==> config.mk <==
export PLATFORM = ihp-sg13g2
export DESIGN_NAME = instr_fetch
export DESIGN_NICKNAME = d
export VERILOG_FILES = /design/src/rtl/instr_fetch_pkg.sv /design/src/rtl/instr_fetch_watchdog.sv /design/src/rtl/instr_fetch.sv
export SDC_FILE = /design/constraint.sdc
export NUM_CORES = 1
export LEC_CHECK = 0
export BUFFER_PORTS_ARGS = -buffer_cell sg13g2_buf_4
export CORE_ASPECT_RATIO = 0.7
export CORE_MARGIN = 25
export CORE_UTILIZATION = 56
export CTS_CLUSTER_SIZE = 4
export DETAILED_ROUTE_END_ITERATION = 16
export GPL_TIMING_DRIVEN = 0
export PLACE_DENSITY = 0.93
export SYNTH_ARGS = -nofsm -noshare
export SYNTH_HDL_FRONTEND = slang
export SYNTH_HIERARCHICAL = 1
export SYNTH_SLANG_ARGS = --single-unit
==> constraint.sdc <==
create_clock -name clk -period 1.5 [get_ports clk]
set_input_delay 0.375 -clock clk [delete_from_list [all_inputs] [get_ports clk]]
set_output_delay 0.375 -clock clk [all_outputs]
set_load 0.02 [all_outputs]
==> src/rtl/instr_fetch_pkg.sv <==
// Shared fetch-stage types and defaults: state encoding, reset PC, NOP word, timeout limit.
package instr_fetch_pkg;

  typedef enum logic [1:0] {
    FETCH_ST_IDLE = 2'd0,
    FETCH_ST_REQ  = 2'd1,
    FETCH_ST_HOLD = 2'd2
  } fetch_state_t;

  localparam logic [31:0] RESET_PC_VAL       = 32'h0000_0000;
  localparam logic [31:0] NOP_INSTR_VAL      = 32'h0000_0013;
  localparam int          TIMEOUT_CYCLES_DEF = 16;

  // Instruction fetches are always word aligned; low bits are dropped, never trapped.
  function automatic logic [31:0] word_align(input logic [31:0] addr);
    return addr & 32'hFFFF_FFFC;
  endfunction

endpackage

==> src/rtl/instr_fetch_watchdog.sv <==
// Stall counter for an outstanding fetch; o_expired pulses on the stall cycle that hits LIMIT.
module instr_fetch_watchdog #(
  parameter int LIMIT = 16
) (
  input  logic clk,
  input  logic rst,
  input  logic i_clear,
  input  logic i_count,
  output logic o_expired
);
  localparam int CW = $clog2(LIMIT + 1);

  logic [CW-1:0] r_count;

  always_ff @(posedge clk) begin
    if (rst || i_clear) begin
      r_count <= '0;
    end else if (i_count) begin
      r_count <= r_count + CW'(1);
    end
  end

  // The current stall cycle is number r_count+1, so expiry fires when it equals LIMIT.
  assign o_expired = i_count && (r_count == CW'(LIMIT - 1));

endmodule

==> src/rtl/instr_fetch.sv <==
// Fetch stage: one memory read per fetch_stage high period, PC redirects, stable instr/pc hold.
// Optional FETCH_TIMEOUT_EN macro adds a stall watchdog that substitutes a NOP on timeout.
module instr_fetch
  import instr_fetch_pkg::*;
#(
  parameter logic [31:0] RESET_PC  = RESET_PC_VAL,
  parameter logic [31:0] NOP_INSTR = NOP_INSTR_VAL
`ifdef FETCH_TIMEOUT_EN
  , parameter int TIMEOUT_CYCLES = TIMEOUT_CYCLES_DEF
`endif
) (
  input  logic        clk,
  input  logic        rst,
  input  logic        fetch_stage,
  input  logic        pc_load,
  input  logic [31:0] pc_target,
  output logic        mem_req,
  output logic [31:0] mem_addr,
  input  logic        mem_ready,
  input  logic [31:0] mem_rdata,
  output logic [31:0] instr,
  output logic [31:0] pc,
  output logic        instr_valid,
  output logic        busy,
  output logic        fetch_timeout
);

  fetch_state_t r_state;
  logic [31:0]  r_fetch_addr, r_mem_addr, r_pc, r_instr, r_pend_addr;
  logic         r_mem_req, r_instr_valid, r_busy, r_timeout, r_armed, r_pend_valid;

  logic [31:0]  w_target, w_next_fetch;
  logic         w_in_req, w_accept, w_timeout, w_done;

  assign w_target = word_align(pc_target);
  assign w_in_req = (r_state == FETCH_ST_REQ);
  assign w_accept = fetch_stage && r_armed && !w_in_req;

`ifdef FETCH_TIMEOUT_EN
  instr_fetch_watchdog #(
    .LIMIT(TIMEOUT_CYCLES)
  ) u_watchdog (
    .clk      (clk),
    .rst      (rst),
    .i_clear  (w_accept),
    .i_count  (w_in_req && !mem_ready),
    .o_expired(w_timeout)
  );
`else
  assign w_timeout = 1'b0;
`endif

  assign w_done = w_in_req && (mem_ready || w_timeout);

  // A redirect arriving in the completion cycle beats any older pending one.
  assign w_next_fetch = pc_load      ? w_target    :
                        r_pend_valid ? r_pend_addr :
                                       r_mem_addr + 32'd4;

  always_ff @(posedge clk) begin
    if (rst) begin
      r_state       <= FETCH_ST_IDLE;
      r_fetch_addr  <= RESET_PC;
      r_mem_addr    <= RESET_PC;
      r_pc          <= RESET_PC;
      r_instr       <= NOP_INSTR;
      r_instr_valid <= 1'b0;
      r_mem_req     <= 1'b0;
      r_busy        <= 1'b0;
      r_timeout     <= 1'b0;
      r_armed       <= 1'b1;
      r_pend_valid  <= 1'b0;
      r_pend_addr   <= RESET_PC;
    end else begin
      if (!fetch_stage) begin
        r_armed <= 1'b1;
      end
      case (r_state)
        FETCH_ST_IDLE, FETCH_ST_HOLD: begin
          if (w_accept) begin
            // A redirect in the accept cycle steers this very fetch.
            r_mem_addr    <= pc_load ? w_target : r_fetch_addr;
            r_armed       <= 1'b0;
            r_mem_req     <= 1'b1;
            r_busy        <= 1'b1;
            r_instr_valid <= 1'b0;
            r_state       <= FETCH_ST_REQ;
          end else if (pc_load) begin
            r_fetch_addr <= w_target;
          end
        end
        FETCH_ST_REQ: begin
          if (w_done) begin
            r_instr       <= mem_ready ? mem_rdata : NOP_INSTR;
            r_pc          <= r_mem_addr;
            r_instr_valid <= 1'b1;
            r_mem_req     <= 1'b0;
            r_busy        <= 1'b0;
            r_fetch_addr  <= w_next_fetch;
            r_pend_valid  <= 1'b0;
            r_state       <= FETCH_ST_HOLD;
            if (!mem_ready) begin
              r_timeout <= 1'b1;
            end
          end else if (pc_load) begin
            r_pend_valid <= 1'b1;
            r_pend_addr  <= w_target;
          end
        end
        default: r_state <= FETCH_ST_IDLE;
      endcase
    end
  end

  assign mem_req       = r_mem_req;
  assign mem_addr      = r_mem_addr;
  assign instr         = r_instr;
  assign pc            = r_pc;
  assign instr_valid   = r_instr_valid;
  assign busy          = r_busy;
  assign fetch_timeout = r_timeout;

endmodule

### Yosys cells after proc, flatten, opt, wreduce, memory -nomap -nowiden

Index checks and enable logic that the tools add are counted.

* $add $sub $neg: 1
* equality and inequality tests: 5
* multiplexer cells: 21
* bitwise logic cells: 2
* reduce and logical (&&, ||, !) cells: 16

Operator list (count)
* two-way mux 32 bit: 6
* one-hot mux 32 bit (2 select lines): 1
* adder 32 x 3 -> 32 bit (second input constant): 1
* AND reduction 3 bit: 4
* two-way mux 1 bit: 9
* AND reduction 2 bit: 4
* two-way mux 2 bit: 2
* != test 2 bit (second input constant): 2
* one-hot mux 1 bit (2 select lines): 2
* one-hot mux 2 bit (2 select lines): 1
* nonzero test 2 bit: 2
* logical AND 1 bit: 3
* == test 2 x 1 -> 1 bit (second input constant): 1
* == test 2 bit (second input constant): 1
* zero test 2 bit: 1
* != test 2 x 1 -> 1 bit (second input constant): 1
* inverter 1 bit: 2
* OR reduction 2 bit: 1
* zero test 1 bit: 1

* flip-flop bits (word level): 165
* input bits: 69
* output and inout port bits: 100
* logic and storage cells: 56

### Longest topological paths before layout

* depth in word-level cells: 5
* depth in mapped cells: 9
* depth with buffers taken out: 5

### Worst setup path after synthesis

No wires, ideal clock.

* kind: reg-to-reg
* from: register r_mem_addr[3] (netlist: mem_addr[3])
* to: register r_fetch_addr[23]
* library setup time: 0.128 ns
* data arrival time: 1.187 ns
* required time: 1.372 ns
* path slack: 0.186 ns
* cell stages (with the launch flop): 8
* buffers on the path: 2
* clock period less this slack: 1.314 ns
* path through: dfrbpq_1 buf_8 nand4_1 buf_4 nor4_2 nand4_1 xor2_1 o21ai_1

* longest elaborated chain between the ends: 5

Ends and longest elaborated chain
* start, declared: RTL line instr_fetch.sv:29 `logic [31:0] r_fetch_addr, r_mem_addr, r_pc, r_instr, r_pend_addr;`
* start signal, assigned: RTL line instr_fetch.sv:82 `r_mem_addr <= pc_load ? w_target : r_fetch_addr;`
* adder 32 x 3 -> 32 bit: RTL line instr_fetch.sv:58 `r_mem_addr + 32'd4;`
* two-way mux 32 bit: RTL line instr_fetch.sv:57 `r_pend_valid ? r_pend_addr :`
* two-way mux 32 bit: RTL line instr_fetch.sv:56 `assign w_next_fetch = pc_load ? w_target :`
* two-way mux 32 bit: RTL line instr_fetch.sv:93 `if (w_done) begin`
* one-hot mux 32 bit (2 select lines): RTL line instr_fetch.sv:78 `case (r_state)`
* end signal, assigned: RTL line instr_fetch.sv:89 `r_fetch_addr <= w_target;`
* end signal, assigned: RTL line instr_fetch.sv:99 `r_fetch_addr <= w_next_fetch;`
* end, declared: RTL line instr_fetch.sv:29

Every way passes these cells. The select of a mux whose other input is x is not followed.
A chain may end at the register's enable or synchronous reset.

### Worst setup path after layout

* from: input port rst
* to: register r_pc[22] (netlist: pc[22])

RTL lines
* start, declared: RTL line instr_fetch.sv:13 `input logic rst,`
* end signal, assigned: RTL line instr_fetch.sv:95 `r_pc <= r_mem_addr;`
* end, declared: RTL line instr_fetch.sv:29

No word-level cell between the ends.

==> metrics.csv <==
metric,value,unit
pwr/cell area,576.0,mW/mm²
cells after synthesis,958,
core area,0.02585,mm²
area delta synth->final,38.08,%
Tapcell Cnt,0,
status,"complete, but fails checks",
largest family of logic cells by synthesized area,simple AND/OR/NAND/NOR gates,
Die Width,246.3,µm
# fillers,1002,
root buffer cell,buf_8,
CTS Sinks,164,
Yosys Warn Count,3,
max-cap violations,0,
CP Buf/Inv Count,6,
vias in the first global route,8496,
setup_tns,0,ns
CP Class,in -> reg,
simple-gate share of the synthesized area,0.2026,
Power Total,0.01201,W
area taken by multi-input logic gates,0.006281,mm²
via count,8647,
syn avg cell area,15.76,µm²
DR vias/cell,6.133,
cell repeated most along the worst path,buf_1,
die height,187.4,µm
GRT Total Usage,0.1245,
Post-DP HPWL,34990,µm
largest net degree at the start of global routing,17,
first-pass GRT wire length,65970,µm
first-pass iteration count of the detailed router,5,
Skew-Pair Late Insertion Delay,0.37,ns
worst stage delay on the critical path,0.31,ns
Leakage,479.9,nW
cell row count,35,
HP Class,in -> reg,
slowest cell on the critical path,buf_1,
initial DRC count,779,
final hold violation count,0,
Yosys cell types,32,
fin worst setup slack,0.004945,ns
TritonCTS clock tree,built,
Compound-Gate Fraction of Synth Area,0.1760,
Remaining DRCs,0,
largest cells by area after synthesis,"dfrbpq_1 (53%), nand2_1 (12%), a21oi_1 (9.3%)",
FF+latch area,0.008043,mm²
"flops & latches, synth",164,
Syn Std Cell Area,0.01510,mm²
Worst-path clk slew,0.03,ns
Antenna Violating Nets Remaining,0,
pins over their fanout limit,1,
H-tree Lvls,5,
Worst Path Required,1.73,ns
fraction of layout cells with a size suffix above 1,0.1936,
Port Buffers,163,
placed cells,1353,
CP Max Fanout,8,
Max Transition Viols Final,0,
initial antenna violation count,0,
Longest Clk Path Bufs,3,
CTS Hold Buffers Added,0,
CP cell instances,buf_1 > buf_1 > buf_1 > buf_1 > buf_1 > buf_1 > a21oi_1,
# IOs,169,
grt total ovfl,0,
failing checks,fanout limit,
crit end category,flip-flop,
critical path launch point type,input port,
ratio of final minimum period to clock period,0.9967,
worst-margin pin slew,0.4114,ns
Routed WL per cell,31.74,µm
Setup Skew,0.008448,ns
die area,0.04614,mm²
Setup WS pre-CTS,-0.3002,ns
CP top delay family,buffers and inverters,
final setup fails,0,
share of the synthesized area in the top cell type,0.5322,
min Tclk post-route,1.495,ns
n_diodes,0,
# nets final,1477,
mux cell area share after synthesis,0.01202,
xor-xnor portion of the synthesized cell area,0.02404,
Initial Util,0.5841,
overall routed net length,44760,µm
global placement routability congestion,0.5499,
slew margin rel.,0.8359,
critical path arrival,1.73,ns
Post-Layout Cell Count,1410,
Finished Core Util,0.8066,
FF-to-FF setup slack,0.05,ns
Max IR drop VDD,9.420,mV
Max Freq,0.6689,GHz
sequential-to-total area share from yosys stat,0.5322,
cell accounting for the most synthesized area,dfrbpq_1,
Num CTS Buffers,49,
worst register-to-register path, delay by kind of cell, from the launching register on:
kind                      cells  stage delay, ns
AOI/OAI and AO/OA             1            0.10
xor gates and xnor gates      1            0.13
DFF                           1            0.30
buffers and inverters         2            0.35
and+or+nand+nor               3            0.45
flip-flops by register name, summed over array words and instances (netlist names):
name          flops
instr            32
mem_addr         32
pc               32
r_fetch_addr     32
r_pend_addr      30
r_state           2
busy              1
instr_valid       1
r_armed           1
r_pend_valid      1
final cells by class:
type                    count  area share
multi-input cells         689      0.3013
inverters                  16    0.004178
plain buffers              86     0.03359
clock inverters             4    0.001044
repair buffers            237      0.1445
clock buffers              49     0.07215
flip-flops and latches    164      0.3858
tie cells                 165     0.05744
repair_timing:
action	CTS	global route
pin swaps	4	4
gates resized for setup	12	32
endpoints found under the setup margin	83	90
setup buffers	3	2
logic make-up after synthesis:
group	after synthesis
simple gates	383
compound gates	271
flops	164
buf+inv	103
xor+xnor	25
mux	10
other cells	2
synth_stat cells:
| cell | instances |
|---|---|
| nor3_2 | 1 |
| buf_1 | 68 |
| and2_1 | 7 |
| o21ai_1 | 60 |
| nor4_1 | 4 |
| nor3_1 | 15 |
| nor4_2 | 2 |
| mux2_1 | 10 |
| and4_1 | 2 |
| a22oi_1 | 19 |
| nand4_1 | 9 |
| dfrbpq_1 | 164 |
| nor2_1 | 45 |
| nand2_1 | 246 |
| tiehi | 1 |
| nand3_1 | 14 |
| nor2b_1 | 4 |
| xnor2_1 | 9 |
| a221oi_1 | 17 |
| a21oi_1 | 155 |
| xor2_1 | 16 |
| buf_2 | 16 |
| nand3b_1 | 3 |
| a21o_1 | 20 |
| buf_4 | 1 |
| buf_8 | 2 |
| inv_1 | 16 |
| or4_1 | 1 |
| nand2b_1 | 21 |
| tielo | 1 |
| and3_1 | 8 |
| or2_1 | 1 |
power breakdown:
| part | internal, W | switching, W |
|---|---|---|
| clock network | 0.00317 | 0.00149 |
| logic | 0.000421 | 0.000631 |
| registers | 0.00616 | 0.000135 |
| total | 0.00975 | 0.00225 |
through the flow:
step / area, µm² / hold WS, ns
detailed placement: 19150 / 0.2875
global placement: 18650 / 0.2827
finish: 20850 / 0.1643
floorplan: 16280 / 0.2735
CTS: 20750 / 0.1475
global route: 20850 / 0.1432
layer usage:
| layer | GRT usage | wire length, µm | up-vias |
|---|---|---|---|
| Metal5 | 0.003630 | 542 | - |
| Metal4 | 0.008754 | 3730 | 42 |
| Metal3 | 0.1976 | 19520 | 543 |
| Metal2 | 0.2986 | 20960 | 3934 |
| Metal1 | - | - | 4128 |
path summary, 6_finish.rpt:
path           startpoint          endpoint  depth (start not counted)
min           fetch_stage           r_armed                          2
max reg2reg  mem_addr[11]  r_fetch_addr[23]                          7
max                   rst            pc[22]                          7
min reg2reg        pc[27]            pc[27]                          2
cells in the final DEF (no fill, tap or decap), types with 3 or more instances in the layout:
cell type	instances
a221oi_1	17
nor4_1	3
nor3_1	15
xor2_1	16
o21ai_1	60
nand2_1	246
a21o_1	20
buf_2	38
dfrbpq_1	159
buf_4	170
nand2b_1	21
mux2_1	10
and3_1	8
buf_8	37
xnor2_1	9
nor2_1	44
nor2b_1	3
nand3_1	14
tiehi	164
nand4_1	9
dfrbpq_2	5
buf_1	111
buf_16	16
nand3b_1	3
a22oi_1	19
and2_1	7
nor4_2	3
inv_1	20
a21oi_1	155
(Power assumes the default switching activity.)
